--- src/rtl/fdc_pkg.sv ---
// Shared definitions for the FDC decimator / UART framer: TX state encoding,
// default sync byte and accumulator width.
package fdc_pkg;

    localparam int         ACC_W         = 15;
    localparam logic [7:0] SYNC_BYTE_DEF = 8'hA5;

    typedef enum logic [1:0] {
        TX_IDLE  = 2'd0,
        TX_START = 2'd1,
        TX_DATA  = 2'd2,
        TX_STOP  = 2'd3
    } tx_state_e;

endpackage

--- src/rtl/fdc_uart_tx.sv ---
// Byte-level 8N1 serializer, LSB first, registered tx output.
// Handshake: a byte is taken on any rising edge where load_valid and load_ready are both high.
module fdc_uart_tx
    import fdc_pkg::*;
#(
    parameter int CLK_DIV = 434
) (
    input  logic       clk,
    input  logic       rst,
    input  logic       load_valid,
    input  logic [7:0] load_data,
    output logic       load_ready,
    output logic       tx
);

    localparam logic [15:0] LAST = 16'(CLK_DIV - 1);

    tx_state_e   state_q;
    logic [15:0] cnt_q;
    logic [2:0]  bit_q;
    logic [7:0]  shreg_q;
    logic        tx_q;

    // Ready in the final stop-bit cycle as well, so back-to-back bytes leave no idle gap.
    assign load_ready = (state_q == TX_IDLE) || ((state_q == TX_STOP) && (cnt_q == LAST));
    assign tx         = tx_q;

    always_ff @(posedge clk) begin
        if (rst) begin
            state_q <= TX_IDLE;
            cnt_q   <= '0;
            bit_q   <= '0;
            shreg_q <= '0;
            tx_q    <= 1'b1;
        end else if (load_valid && load_ready) begin
            state_q <= TX_START;
            cnt_q   <= '0;
            bit_q   <= '0;
            shreg_q <= load_data;
            tx_q    <= 1'b0;
        end else begin
            case (state_q)
                TX_IDLE: begin
                    tx_q <= 1'b1;
                end
                TX_START: begin
                    if (cnt_q == LAST) begin
                        cnt_q   <= '0;
                        state_q <= TX_DATA;
                        tx_q    <= shreg_q[0];
                        shreg_q <= {1'b0, shreg_q[7:1]};
                    end else begin
                        cnt_q <= cnt_q + 16'd1;
                    end
                end
                TX_DATA: begin
                    if (cnt_q == LAST) begin
                        cnt_q <= '0;
                        if (bit_q == 3'd7) begin
                            state_q <= TX_STOP;
                            tx_q    <= 1'b1;
                        end else begin
                            bit_q   <= bit_q + 3'd1;
                            tx_q    <= shreg_q[0];
                            shreg_q <= {1'b0, shreg_q[7:1]};
                        end
                    end else begin
                        cnt_q <= cnt_q + 16'd1;
                    end
                end
                TX_STOP: begin
                    if (cnt_q == LAST) begin
                        cnt_q   <= '0;
                        state_q <= TX_IDLE;
                    end else begin
                        cnt_q <= cnt_q + 16'd1;
                    end
                    tx_q <= 1'b1;
                end
                default: begin
                    state_q <= TX_IDLE;
                    tx_q    <= 1'b1;
                end
            endcase
        end
    end

endmodule

--- src/rtl/fdc_decim_uart.sv ---
// FDC sample decimator: sums 2^dec_log2 codes per window and ships each sum as a
// three-byte UART frame {SYNC, sum[15:8], sum[7:0]}; windows finishing mid-frame are dropped.
module fdc_decim_uart
    import fdc_pkg::*;
#(
    parameter int         CLK_DIV   = 434,
    parameter logic [7:0] SYNC_BYTE = SYNC_BYTE_DEF
) (
    input  logic       clk,
    input  logic       rst,
    input  logic       enable,
    input  logic       sample_valid,
    input  logic [7:0] sample_data,
    input  logic [2:0] dec_log2,
    input  logic       overrun_clr,
    output logic       tx,
    output logic       busy,
    output logic       overrun
);

    logic [ACC_W-1:0] acc_q, acc_d;
    logic [7:0]       cnt_q, cnt_d;
    logic [2:0]       dec_q, dec_d;
    logic [15:0]      hold_q, hold_d;
    logic [1:0]       byte_idx_q, byte_idx_d;
    logic             busy_q, busy_d;
    logic             ovr_q, ovr_d;

    logic             accept, win_done, start_frame;
    logic [2:0]       dec_eff;
    logic [7:0]       win_len, cnt_inc;
    logic [ACC_W-1:0] sum;
    logic             load_valid, load_ready;
    logic [7:0]       load_data;

    always_comb begin
        accept      = enable && sample_valid;
        // The window length is fixed by whatever dec_log2 reads when the window opens.
        dec_eff     = (cnt_q == 8'd0) ? dec_log2 : dec_q;
        win_len     = 8'd1 << dec_eff;
        cnt_inc     = cnt_q + 8'd1;
        sum         = acc_q + ACC_W'(sample_data);
        win_done    = accept && (cnt_inc == win_len);
        start_frame = win_done && !busy_q;

        acc_d      = acc_q;
        cnt_d      = cnt_q;
        dec_d      = dec_eff;
        hold_d     = hold_q;
        byte_idx_d = byte_idx_q;
        busy_d     = busy_q;
        ovr_d      = ovr_q;
        load_valid = 1'b0;
        load_data  = SYNC_BYTE;

        if (!enable) begin
            acc_d = '0;
            cnt_d = '0;
        end else if (win_done) begin
            acc_d = '0;
            cnt_d = '0;
        end else if (accept) begin
            acc_d = sum;
            cnt_d = cnt_inc;
        end

        if (win_done && busy_q) begin
            ovr_d = 1'b1;
        end else if (overrun_clr) begin
            ovr_d = 1'b0;
        end

        if (start_frame) begin
            hold_d     = {1'b0, sum};
            load_valid = 1'b1;
            busy_d     = 1'b1;
            byte_idx_d = 2'd0;
        end else if (busy_q && load_ready) begin
            if (byte_idx_q == 2'd2) begin
                busy_d     = 1'b0;
                byte_idx_d = 2'd0;
            end else begin
                load_valid = 1'b1;
                load_data  = (byte_idx_q == 2'd0) ? hold_q[15:8] : hold_q[7:0];
                byte_idx_d = byte_idx_q + 2'd1;
            end
        end
    end

    always_ff @(posedge clk) begin
        if (rst) begin
            acc_q      <= '0;
            cnt_q      <= '0;
            dec_q      <= '0;
            hold_q     <= '0;
            byte_idx_q <= '0;
            busy_q     <= 1'b0;
            ovr_q      <= 1'b0;
        end else begin
            acc_q      <= acc_d;
            cnt_q      <= cnt_d;
            dec_q      <= dec_d;
            hold_q     <= hold_d;
            byte_idx_q <= byte_idx_d;
            busy_q     <= busy_d;
            ovr_q      <= ovr_d;
        end
    end

    fdc_uart_tx #(
        .CLK_DIV (CLK_DIV)
    ) u_tx (
        .clk        (clk),
        .rst        (rst),
        .load_valid (load_valid),
        .load_data  (load_data),
        .load_ready (load_ready),
        .tx         (tx)
    );

    assign busy    = busy_q;
    assign overrun = ovr_q;

endmodule

--- config.mk ---
export PLATFORM = ihp-sg13g2
export DESIGN_NAME = fdc_decim_uart
export DESIGN_NICKNAME = d
export VERILOG_FILES = /design/src/rtl/fdc_pkg.sv /design/src/rtl/fdc_uart_tx.sv /design/src/rtl/fdc_decim_uart.sv
export SDC_FILE = /design/constraint.sdc
export NUM_CORES = 1
export LEC_CHECK = 0
export ABC_AREA = 1
export BUFFER_PORTS_ARGS = -buffer_cell sg13g2_buf_2
export CAP_MARGIN = 0
export CORE_ASPECT_RATIO = 1.25
export CORE_MARGIN = 24
export CORE_UTILIZATION = 50
export DETAILED_ROUTE_END_ITERATION = 12
export PLACE_DENSITY = 0.79
export SLEW_MARGIN = 25
export SYNTH_ARGS = -nofsm -noshare
export SYNTH_HDL_FRONTEND = slang
export SYNTH_SLANG_ARGS = --single-unit
--- constraint.sdc ---
create_clock -name clk -period 2.4 [get_ports clk]
set_clock_uncertainty 0.2 [all_clocks]
set_input_delay 0.12 -clock clk [delete_from_list [all_inputs] [get_ports clk]]
set_output_delay 0.12 -clock clk [all_outputs]
set_load 0.05 [all_outputs]
Word-level counts from Yosys, hierarchy flattened
Index checks and enable logic that the tools add are counted.

operators by class
  eq/ne operators = 16
  shifts and indexed selects = 1
  $add $sub $neg = 5
  multiplexer cells = 31
  reductions and logical operators = 29
  bitwise gates (word level) = 2

operator list
  kind                                                  count
  2-to-1 mux 8 bit                                      8
  adder 16 x 1 -> 16 bit, second input constant         1
  equality test 16 x 9 -> 1 bit, second input constant  1
  2-to-1 mux 16 bit                                     1
  case mux 8 bit (2 select lines)                       1
  adder 15 x 8 -> 15 bit                                1
  2-to-1 mux 1 bit                                      13
  2-to-1 mux 2 bit                                      5
  AND reduction 5 bit                                   2
  != test 3 x 1 -> 1 bit, second input constant         3
  adder 8 x 1 -> 8 bit, second input constant           1
  equality test 8 bit                                   1
  zero test 8 bit                                       1
  << shifter 1 x 3 -> 8 bit, first input constant       1
  logical AND 1 bit                                     7
  equality test 2 bit, second input constant            3
  != test 2 x 1 -> 1 bit, second input constant         3
  case mux 2 bit (3 select lines)                       1
  nonzero test 2 bit                                    3
  nonzero test 3 bit                                    2
  OR reduction 2 bit                                    3
  OR reduction 3 bit                                    2
  zero test 2 bit                                       2
  AND reduction 2 bit                                   2
  other kinds (15)                                      16

word-level totals
  output and inout port bits = 3
  word-level logic and storage cells = 97
  input port bits = 16
  bits in registers = 75

Depth between registers and ports, before layout
Gate-level depths: netlist of run 1.

  depth in word-level cells = 10
  depth in mapped cells = 21
  gate-level depth less buffers = 20

By module
A second synthesis of run 1 with hierarchy kept.

unflattened totals
  cells, all modules = 583
  area, all modules = 7,932.3 um2

by module, submodules not included
  module          sequential area each (um2)  area each (um2)  cells an instance  instances
  fdc_decim_uart  2,204.5                     4,935.0          363                1
  fdc_uart_tx     1,469.7                     2,997.4          220                1

Worst setup path before layout of run 1
OpenSTA, ideal clock, no wires.

  kind = reg-to-reg
  from = register cnt_q[5]
  to = register u_tx.shreg_q[1]
  cell stages (with the launch flop) = 17
  required time = 2.082 ns
  path buffers = 1
  arrival time = 1.546 ns
  library setup time = 0.118 ns
  period minus slack after synthesis = 1.864 ns
  setup slack = 0.536 ns
  path through = dfrbpq_1 > nor2_1 > nand2_2 > nor3_1 > nor2_2 > nor2_1 > nand2_1 > nand2_1 > nand2_1 > nor3_2 > nand3_1 > nand2_2 > nand2_2 > buf_8 > a21oi_2 > nand2_1 > nor2b_1

between the ends
  longest elaborated chain between the ends = 10
  elaborated cells on any way between the ends = 16
  classes of those cells = add/sub: 1; eq/ne: 4; shift: 1; mux: 4; reduce/logical: 6

ends and longest elaborated chain
  element                                                          RTL line               text
  from (decl)                                                      fdc_decim_uart.sv:22   logic [7:0] cnt_q, cnt_d;
  from (signal assigned)                                           fdc_decim_uart.sv:101  cnt_q <= cnt_d;
  branches (longest 3 deep; another with adder 8 x 1 -> 8 bit)     -
  equality test 8 bit *                                            fdc_decim_uart.sv:43   win_done = accept && (cnt_inc == win_len);
  logical AND 1 bit *                                              fdc_decim_uart.sv:43
  logical AND 1 bit *                                              fdc_decim_uart.sv:44   start_frame = win_done && !busy_q;
  2-to-1 mux 1 bit                                                 fdc_decim_uart.sv:73   if (start_frame) begin
  logical AND 1 bit                                                fdc_uart_tx.sv:35      end else if (load_valid && load_ready) begin
  != test 3 x 2 -> 1 bit (no source line) (tied with other cells)  -
  AND reduction 4 bit (no source line)                             -
  to (signal assigned)                                             fdc_uart_tx.sv:39      shreg_q <= load_data;
  to (signal assigned)                                             fdc_uart_tx.sv:51      shreg_q <= {1'b0, shreg_q[7:1]};
  to (signal assigned)                                             fdc_uart_tx.sv:65      shreg_q <= {1'b0, shreg_q[7:1]};
  to (decl)                                                        fdc_uart_tx.sv:21      logic [7:0] shreg_q;

Mark *: on every way between the ends.
A chain may end at the register's enable or synchronous reset.

Worst setup path in the final report of run 1
  from = register cnt_q[2]
  to = register u_tx.shreg_q[3]

The elaborated chain is that of the path after synthesis.

==> metrics, run 1 <==
CP required between 2000 and 2500 ps; delay of the slowest cell on the worst path about 200 ps; CTS tree done; warning count from the yosys run 1; Placed Area 8650 sq um; drt drc 0; Mapped Cells 577; WP depth 19; Vias per Instance 5.47; RSZ-0062 raised after global routing true; wl on Metal2 between 7000 and 8000 um; Avg Cell Area, Syn 13.7 sq um; count of cell types in the netlist 32; violation count after the first detailed-routing iteration 217; initial antenna violation count 0; Max VDD drop 0.00758 V; io pins 19; n_diodes 0; routability cong. between 0.4 and 0.5; post-synth top area share between 40 and 50%; Buffers on Ports 18; Tot Pwr 2.85 mW; critical path arrival 2220 ps; slew at the pin with the worst max-slew slack just over 200 ps; routed wl Metal3 4950 um; GR Util All Layers between 6 and 7%; HPWL after DPL 10300 um; commonest cells in the netlist 90 x nand2_1, 87 x nor2_1, 75 x dfrbpq_1, 67 x inv_1, 43 x o21ai_1; status finished, violations left; Place WS 155 ps; Starting Density between 50 and 60%; routed len/inst between 15 and 20 um; clock sink count 75; Routed Antenna Nets 0; Hold Crit Depth 5; tap cell count 0; grt ovf 0; max-fanout violation count 1; top-count cell post-synth nand2_1; first-pass GRT wire length 22200 um; Fmax 454 MHz; reported leakage power approximately 410 nW; Final Cell Area 9390 sq um; number of global-route vias before repair about 3900; NumNets Final ~730; family with the most delay on the worst path simple AND/OR/NAND/NOR gates; Routed Wire Length 13200 um; DR WL Metal4 775 um; Max Root-Sink Buffers 2; WP buf/inv 2; Tmin final around 2200 ps; Worst-Skew Late Latency 330 ps; H-Tree Depth 4; Post-Syn Area 7920 sq um; Seq cells post-synth 75; Slew Limit Fails 0; sequential share of the synthesized area 46.4%; R2R Path Start cnt_q[2]$_SDFFE_PP0P_; Chip Height 189 um; routed vias 3933; failing checks fanout limit; Post-synth top flop dfrbpq_1; min-delay worst type input pin to flip-flop; fin crit share between 90% and 100%; final hold vios 0; cells on worst reg2reg path 19; Core Area around 15000 sq um; DR pass1 iterations 4; pin count of the biggest net entering global routing 17; Pwr per Cell Area 303 nW/um^2; Register-to-Register Setup Slack 200 ps; CTS clk-pin slew, worst paths about 30 ps; kind of critical path flip-flop to flip-flop; Max Cap Violations 0; endpoint class of the critical path flip-flop; CP startpoint kind flip-flop; critical path fanouts, max 8; Synth area leader dfrbpq_1; top post-synthesis cells by area dfrbpq_1 46%, nand2_1 8.3%, nor2_1 8.0%; Clock Tree Root buf_4; FP Rows 36; die area 30300 sq um; worst rel slew slack 91.8%; layout cell share with drive strength beyond 1 around a tenth; hold endpoint acc_q[7]$_SDFFE_PP0P_; die width 161 um; critical path's slowest cell dfrbpq_1; cts bufs inserted 17; area grow syn2layout 18.7%; worst setup margin 197 ps; crit path cell chain nor2_1, nand2_2, nor2_2, nor2_1, nor2_2, nand2_1, nand2_1, nand2_2, nor2_1, nand2_1, nor2_2, nand3_1, nand2_2, nand2_2, buf_4, buf_1, a21oi_1, nand2_1, nor2b_1; Post-Route Setup TNS 0 ps; reg2reg end u_tx.shreg_q[3]$_SDFFE_PP0P_; final core utilization about three fifths; final setup vio count 0; Hold Startpoint sample_data[7]
## layout make-up
type | count | area, sq um
tie | 75 | 544
fill | 830 | 5890
timing repair buffer | 61 | 648
clock inverter | 5 | 27.2
clock buffer | 17 | 392
multi-input combinational | 416 | 3720
sequential | 75 | 3680
inverter | 70 | 386
## registers in the layout (all words and copies together), names as in the netlist
register	cells
byte_idx_q	2
overrun	1
cnt_q	8
u_tx.cnt_q	16
hold_q	15
dec_q	3
u_tx.bit_q	3
u_tx.shreg_q	8
acc_q	15
u_tx.state_q	2
u_tx.tx	1
busy	1
## cells in the final DEF (no fill, tap or decap), types with 12 or more instances in the layout
| cell type | n |
|---|---|
| nand2b_1 | 16 |
| xnor2_1 | 18 |
| dlygate4sd3_1 | 18 |
| nor2_1 | 87 |
| buf_1 | 23 |
| o21ai_1 | 43 |
| nand3_1 | 18 |
| nor3_1 | 31 |
| inv_1 | 72 |
| buf_2 | 19 |
| a21oi_1 | 38 |
| nand2_1 | 90 |
| buf_8 | 16 |
| dfrbpq_1 | 74 |
| tiehi | 75 |
| nand2_2 | 14 |
| nor2b_1 | 12 |
## where the power goes
| part | switching (mW) | total (mW) | internal [mW] |
|---|---|---|---|
| clock network | 0.324 | 0.832 | 0.508 |
| logic | 0.152 | 0.256 | 0.104 |
| registers | 0.0173 | 1.76 | 1.75 |
## worst max-delay path by stage
stage / endpoint / slack, ps / from
3_5_place_dp: u_tx.shreg_q[3]$_SDFFE_PP0P_ / 160 / cnt_q[0]$_SDFFE_PP0P_
5_1_grt: u_tx.shreg_q[3]$_SDFFE_PP0P_ / -20 / cnt_q[5]$_SDFFE_PP0P_
2_1_floorplan: u_tx.shreg_q[1]$_SDFFE_PP0P_ / 540 / cnt_q[5]$_SDFFE_PP0P_
4_1_cts: u_tx.shreg_q[3]$_SDFFE_PP0P_ / 130 / cnt_q[0]$_SDFFE_PP0P_
6_report: u_tx.shreg_q[3]$_SDFFE_PP0P_ / 200 / cnt_q[2]$_SDFFE_PP0P_
3_3_place_gp: u_tx.shreg_q[4]$_SDFFE_PP0P_ / 260 / cnt_q[2]$_SDFFE_PP0P_
## per-layer routing
layer	part of all wire [%]	vias up	track usage, %
Metal4	5.9	0	0.309
Metal2	57	1681	17.3
Metal1	-	2127	-
Metal5	0	-	0
Metal3	37	125	8.39
## per-stage QoR
stage	instances	hold slack [ps]
floorplan	651	59.8
global placement	677	80.1
detailed placement	677	78.4
CTS	717	12.4
global route	719	56.9
finish	719	26.7
## cells by family (layout without fill, tap and decap cells)
kind of cell	count (synthesis)	count (layout)	synth area share, %
flops	75	75	46.4
other cells	1	75	0.0917
simple gates	302	302	31.8
compound gates	89	89	10.5
xor+xnor	25	25	4.58
buf+inv	85	153	6.62
## worst reg2reg max path: cells and delay by family, from the launching register on
family	cells	stage delay (ps)
flip-flops	1	200
AND/OR/NAND/NOR	16	1400
buffers and inverters	2	200
AO/OA/AOI/OAI	1	80
## repair_timing
action | in CTS | in global routing
endpoints found under the setup margin | 0 | 17
gates resized for setup | 0 | 5
hold buffers | 18 | 0
hold endpoints to repair | 28 | 0
setup buffers | 0 | 2
Note: power is estimated with default switching activity, not from simulation.
==> run 2: changes to the inputs <==
--- a/config.mk
+++ b/config.mk
@@ -11,8 +11,9 @@
 export CORE_ASPECT_RATIO = 1.25
 export CORE_MARGIN = 24
 export CORE_UTILIZATION = 50
+export CTS_CLUSTER_DIAMETER = 150
 export DETAILED_ROUTE_END_ITERATION = 12
-export PLACE_DENSITY = 0.79
+export PLACE_DENSITY = 0.69
 export SLEW_MARGIN = 25
 export SYNTH_ARGS = -nofsm -noshare
 export SYNTH_HDL_FRONTEND = slang
==> metrics, run 2 (synthesis gave the netlist of run 1 again) <==
Routed Wire Length 13100 um (was 13200 um); initial antenna violation count 0 (unchanged); CP required 2420 ps (about the same); HPWL after DPL 10200 um (was 10300 um); Slew Limit Fails 0 (unchanged); RSZ-0062 raised after global routing true (unchanged); DR pass1 iterations 5 (was 4); drt drc 0 (unchanged); Max Root-Sink Buffers 2 (unchanged); Final Cell Area 9400 sq um (was 9390 sq um); kind of critical path flip-flop to flip-flop (unchanged); Placed Area 8650 sq um (about the same); hold endpoint hold_q[8]$_SDFFE_PP0P_ (was acc_q[7]$_SDFFE_PP0P_); Reg power frac 61.5% (was 61.8%); GR Util All Layers 6.21% (was 6.24%); violation count after the first detailed-routing iteration 185 (was 217); Finished Layout Cells 720 (was 719); worst setup margin 169 ps (was 197 ps); Critical Path Most Common Cell nor2_2; Clock Tree Root buf_4 (unchanged); status finished, violations left (unchanged); CTS clk-pin slew, worst paths 30 ps (about the same); most common cell after layout, fill and taps aside nand2_1 (unchanged); min-delay worst type flip-flop to flip-flop (was input pin to flip-flop); Vias per Instance 5.36 (was 5.47); Register-to-Register Setup Slack 170 ps (was 200 ps); fin crit share 93.0% (was 91.8%); P_int 2.36 mW (about the same); Buffers on Ports 18 (unchanged); R2R Path Start cnt_q[0]$_SDFFE_PP0P_ (was cnt_q[2]$_SDFFE_PP0P_); n_diodes 0 (unchanged); Switching Share 17.7% (was 17.3%); reg2reg end hold_q[13]$_SDFFE_PP0P_ (was u_tx.shreg_q[3]$_SDFFE_PP0P_); io pins 19 (unchanged); worst rel slew slack 87.9% (was 91.8%); failing checks fanout limit (unchanged); Largest register FFs 16 (unchanged); Pwr per Cell Area 305 nW/um^2 (was 303 nW/um^2); clock sink count 75 (unchanged); die area 30300 sq um (unchanged); Sw Pwr 507 uW (was 493 uW); routed wl Metal3 5220 um (was 4950 um); die width 161 um (unchanged); combinational power share 8.9% (was 9.0%); first-pass GRT wire length 22200 um (about the same); slew at the pin with the worst max-slew slack 304 ps (was 205 ps); CP startpoint cnt_q[0]$_SDFFE_PP0P_ (was cnt_q[2]$_SDFFE_PP0P_); Place WS 219 ps (was 155 ps); clock network fraction of total power 29.6% (was 29.2%); number of global-route vias before repair 3880 (was 3864); pin count of the biggest net entering global routing 17 (unchanged); cells on worst reg2reg path 18 (was 19); crit path cell chain nor2_2, nand2_2, nor2_2, nor2_1, nor2_2, buf_2, nand2_2, nor2_1, xnor2_1, nand2_1, nor2_2, nand3_1, buf_1, inv_1, nor2_2, buf_2, nand2_1, o21ai_1 (was nor2_1, nand2_2, nor2_2, nor2_1, nor2_2, nand2_1, nand2_1, nand2_2, nor2_1, nand2_1, nor2_2, nand3_1, nand2_2, nand2_2, buf_4, buf_1, a21oi_1, nand2_1, nor2b_1); wl on Metal2 7350 um (was 7490 um); fillers 838 (was 830); Largest Register u_tx.cnt_q (unchanged); NumNets Final 733 (was 732); routed len/inst 18.2 um (was 18.4 um); placed insts 677 (unchanged); H-Tree Depth 4 (unchanged); critical path's slowest cell dfrbpq_1 (unchanged); CP startpoint kind flip-flop (unchanged); Max Cap Violations 0 (unchanged); delay of the slowest cell on the worst path 220 ps (was 200 ps); Routed Antenna Nets 0 (unchanged); Worst-Skew Late Latency 340 ps (was 330 ps); FP Rows 36 (unchanged); final hold vios 0 (unchanged); critical path fanouts, max 8 (unchanged); routability cong. 0.497 (was 0.475); cts bufs inserted 17 (unchanged); area grow syn2layout 18.8% (was 18.7%); critical path arrival 2250 ps (was 2220 ps); CTS tree done (unchanged); tap cell count 0 (unchanged); endpoint class of the critical path flip-flop (unchanged); grt ovf 0 (unchanged); final setup vio count 0 (unchanged); Hold Crit Depth 2 (was 5); Fmax 448 MHz (was 454 MHz); max-fanout violation count 1 (unchanged); DR WL Metal4 532 um (was 775 um); Core Area 15300 sq um (unchanged); Max VDD drop 0.00384 V (was 0.00758 V); layout cell share with drive strength beyond 1 9.72% (was 9.46%); Hold Startpoint hold_q[8]$_SDFFE_PP0P_ (was sample_data[7]); Tmin final 2230 ps (was 2200 ps); reported leakage power 407 nW (was 409 nW); most frequent cells in the layout 89 x nand2_1, 87 x nor2_1, 75 x dfrbpq_1, 75 x tiehi, 72 x inv_1 (was 90 x nand2_1, 87 x nor2_1, 75 x tiehi, 74 x dfrbpq_1, 72 x inv_1); routed vias 3858 (was 3933); Starting Density 51.8% (unchanged); Chip Height 189 um (unchanged); largest registers u_tx.cnt_q: 16 flops, acc_q: 15 flops, hold_q: 15 flops (unchanged)
-- run 2: worst max-delay path: cells and delay by family, from the launching register on --
kind / cells / cell delay (ps)
AND/OR/NAND/NOR: 12 / 1080
XOR/XNOR: 1 / 100
flip-flops: 1 / 220
AO/OA/AOI/OAI: 1 / 50
buffers and inverters: 4 / 440
-- run 2: what timing repair did --
item,4_1_cts,5_1_grt
resized for setup,0,4
hold buffers,18,0
endpoints found under the setup margin,0,9
hold endpoints to repair,28,0
setup buffers,0,3
-- run 2: how the worst max path moves through the flow --
stage,slack (ps),end,depth (start not counted)
after CTS,190,u_tx.shreg_q[2]$_SDFFE_PP0P_,19
after global placement,270,u_tx.shreg_q[5]$_SDFFE_PP0P_,16
after floorplan,540,u_tx.shreg_q[1]$_SDFFE_PP0P_,16
after detailed placement,220,u_tx.shreg_q[5]$_SDFFE_PP0P_,19
final,170,hold_q[13]$_SDFFE_PP0P_,18
after global routing,-80,u_tx.shreg_q[2]$_SDFFE_PP0P_,20
-- run 2: area by class of cell --
| type | count | area (sq um) | share of cell area [%] |
|---|---|---|---|
| Clock buffer | 17 | 392 | 4.17 |
| Clock inverter | 5 | 27.2 | 0.289 |
| Inverter | 70 | 386 | 4.11 |
| Multi-Input combinational cell | 416 | 3710 | 39.5 |
| Sequential cell | 75 | 3670 | 39.1 |
| Tie cell | 75 | 544 | 5.79 |
| Timing Repair Buffer | 62 | 666 | 7.08 |
-- run 2: stage by stage --
step                      total power, mW  hold WS (ps)  utilization [%]  TNS, ps
after floorplan                      1.95          59.8                -        0
after global placement               2.00          81.6             56.6        0
after detailed placement             2.01          85.0             56.6        0
after CTS                            2.88          95.7             61.3        0
after global routing                 2.98           113             61.5     -620
final                                2.87          92.0             61.5        0
-- run 2: power by group through the flow --
stage	clock network, mW	logic [mW]	registers (mW)
global placement	0	0.225	1.78
floorplan	0	0.176	1.78
CTS	0.872	0.249	1.76
global route	0.927	0.287	1.76
finish	0.849	0.255	1.76
detailed placement	0	0.229	1.78
-- run 2: routing by layer --
layer	GRT usage (%)	share of wire, %	vias to the layer above
Metal1	-	-	2119
Metal2	16.7	56	1638
Metal3	8.96	40	99
Metal4	0.0441	4.1	2
Metal5	0	0.11	-
==> run 3: changes to the inputs <==
--- a/config.mk
+++ b/config.mk
@@ -13,7 +13,7 @@
 export CORE_UTILIZATION = 50
 export CTS_CLUSTER_DIAMETER = 150
 export DETAILED_ROUTE_END_ITERATION = 12
-export PLACE_DENSITY = 0.69
+export PLACE_DENSITY_LB_ADDON = 0.1
 export SLEW_MARGIN = 25
 export SYNTH_ARGS = -nofsm -noshare
 export SYNTH_HDL_FRONTEND = slang
==> metrics, run 3 (synthesis gave the netlist of run 1 again) <==
status finished, violations left (unchanged); failing checks fanout limit (unchanged); family with the most delay on the worst path simple AND/OR/NAND/NOR gates (unchanged); routed vias 3837 (was 3858); Chip Height 189 um (unchanged); NumNets Final 728 (was 733); WP buf/inv 3 (was 4); H-Tree Depth 4 (unchanged); critical path arrival 2220 ps (was 2250 ps); wl on Metal2 7640 um (was 7350 um); CTS clk-pin slew, worst paths 30 ps (about the same); io pins 19 (unchanged); worst setup margin 200 ps (was 169 ps); Vias per Instance 5.37 (was 5.36); critical path fanouts, max 5 (was 8); critical path's slowest cell dlygate4sd3_1 (was dfrbpq_1); max-fanout violation count 1 (unchanged); number of global-route vias before repair 3889 (was 3880); tap cell count 0 (unchanged); HPWL after DPL 10500 um (was 10200 um); endpoint class of the critical path flip-flop (unchanged); final setup vio count 0 (unchanged); FP Rows 36 (unchanged); first-pass GRT wire length 22100 um (was 22200 um); CTS tree done (unchanged); Pwr per Cell Area 305 nW/um^2 (about the same); die area 30300 sq um (unchanged); grt ovf 0 (unchanged); CP startpoint kind flip-flop (unchanged); Worst-Skew Late Latency 340 ps (about the same); Register-to-Register Setup Slack 200 ps (was 170 ps); n_diodes 0 (unchanged); Routed Antenna Nets 0 (unchanged); routed wl Metal3 5150 um (was 5220 um); Routed Wire Length 13200 um (was 13100 um); DR pass1 iterations 4 (was 5); DR WL Metal4 460 um (was 532 um); Tmin final 2200 ps (was 2230 ps); GR Util All Layers 6.20% (was 6.21%); Fin Hold WS 15.0 ps (was 92.0 ps); Largest Register u_tx.cnt_q (unchanged); most common cell after layout, fill and taps aside nand2_1 (unchanged); delay of the slowest cell on the worst path 390 ps (was 220 ps); most frequent cells in the layout 90 x nand2_1, 85 x nor2_1, 75 x tiehi, 74 x dfrbpq_1, 72 x inv_1 (was 89 x nand2_1, 87 x nor2_1, 75 x dfrbpq_1, 75 x tiehi, 72 x inv_1); Core Area 15300 sq um (unchanged); cts bufs inserted 17 (unchanged); drt drc 0 (unchanged); final hold vios 0 (unchanged); violation count after the first detailed-routing iteration 156 (was 185); Fmax 455 MHz (was 448 MHz); Place WS 216 ps (was 219 ps); area grow syn2layout 17.9% (was 18.8%); Slew Limit Fails 0 (unchanged); routed len/inst 18.5 um (was 18.2 um); initial antenna violation count 0 (unchanged); crit path cell chain nor2_2, nand2_2, nor2_2, nor2_1, nor2_2, inv_2, nor2_2, nand2_1, nand2_1, nand2_1, nand2_1, nor2_2, nand2_1, nand3_1, inv_1, o21ai_1, a21oi_1, dlygate4sd3_1 (was nor2_2, nand2_2, nor2_2, nor2_1, nor2_2, buf_2, nand2_2, nor2_1, xnor2_1, nand2_1, nor2_2, nand3_1, buf_1, inv_1, nor2_2, buf_2, nand2_1, o21ai_1); die width 161 um (unchanged); worst rel slew slack 89.2% (was 87.9%); Clock Tree Root buf_4 (unchanged); pin count of the biggest net entering global routing 17 (unchanged); Max Root-Sink Buffers 2 (unchanged); Buffers on Ports 18 (unchanged); Starting Density 51.8% (unchanged); Max VDD drop 0.00700 V (was 0.00384 V); Largest register FFs 16 (unchanged); fin crit share 91.7% (was 93.0%); min-delay worst type input pin to flip-flop (was flip-flop to flip-flop); clock sink count 75 (unchanged); layout cell share with drive strength beyond 1 9.65% (was 9.72%); Max Cap Violations 0 (unchanged); routability cong. 0.476 (was 0.497); largest registers u_tx.cnt_q: 16 flops, acc_q: 15 flops, hold_q: 15 flops (unchanged); kind of critical path flip-flop to flip-flop (unchanged); slew at the pin with the worst max-slew slack 272 ps (was 304 ps); reported leakage power 411 nW (was 407 nW); CP required 2420 ps (about the same)
## run 3: cell types whose count changed in the layout (fill, tap and decap cells not counted), moves of 2 or more
cell	previous run	this run
buf_4	3	1
dlygate4sd3_1	18	15
nor2_1	87	85
nor2_2	9	11
## run 3: worst paths after layout
kind | from | end | cells after the start
setup / recovery | cnt_q[1]$_SDFFE_PP0P_ | acc_q[6]$_SDFFE_PP0P_ | 18
hold / removal | sample_data[4] | hold_q[4]$_SDFFE_PP0P_ | 6
setup reg to reg | cnt_q[1]$_SDFFE_PP0P_ | acc_q[6]$_SDFFE_PP0P_ | 18
hold reg to reg | hold_q[9]$_SDFFE_PP0P_ | hold_q[9]$_SDFFE_PP0P_ | 2
## run 3: through the flow
stage / TNS [ps] / total power, mW / std cells / utilization (%) / instance area, sq um
floorplan: 0 / 1.95 / 651 / - / 8450
global placement: 0 / 2.00 / 676 / 56.5 / 8640
detailed placement: 0 / 2.01 / 676 / 56.5 / 8640
CTS: 0 / 2.86 / 713 / 60.9 / 9300
global route: -3.30 / 2.95 / 715 / 61.0 / 9330
finish: 0 / 2.85 / 715 / 61.0 / 9330
## run 3: where the power goes
group,switching (mW),internal [mW],total [mW]
registers,0.0170,1.75,1.76
clock network,0.324,0.509,0.833
logic,0.150,0.0993,0.250
## run 3: cell type report
type / instances / area, sq um
clock inverters: 5 / 27.2
tie cells: 75 / 544
flip-flops and latches: 75 / 3680
multi-input cells: 416 / 3720
repair buffers: 57 / 586
fillers: 833 / 5950
inverters: 70 / 386
clock buffers: 17 / 392
## run 3: routing by layer
| layer | vias up | GRT usage, % | share of wire (%) |
|---|---|---|---|
| Metal5 | - | 0 | 0 |
| Metal4 | 0 | 0.309 | 3.5 |
| Metal3 | 77 | 9.15 | 39 |
| Metal2 | 1644 | 16.1 | 58 |
| Metal1 | 2116 | - | - |
## run 3: worst register-to-register path, delay by kind of cell, from the launching register on
family | cells | stage delay (ps)
AO/OA/AOI/OAI | 2 | 140
AND/OR/NAND/NOR | 13 | 990
flip-flops | 1 | 210
buffers and inverters | 3 | 540
## run 3: repair_timing
item / CTS / global route
setup buffers: 0 / 2
hold buffers: 15 / 0
hold endpoints to repair: 27 / 0
resized for setup: 0 / 4
setup endpoints to repair: 0 / 10
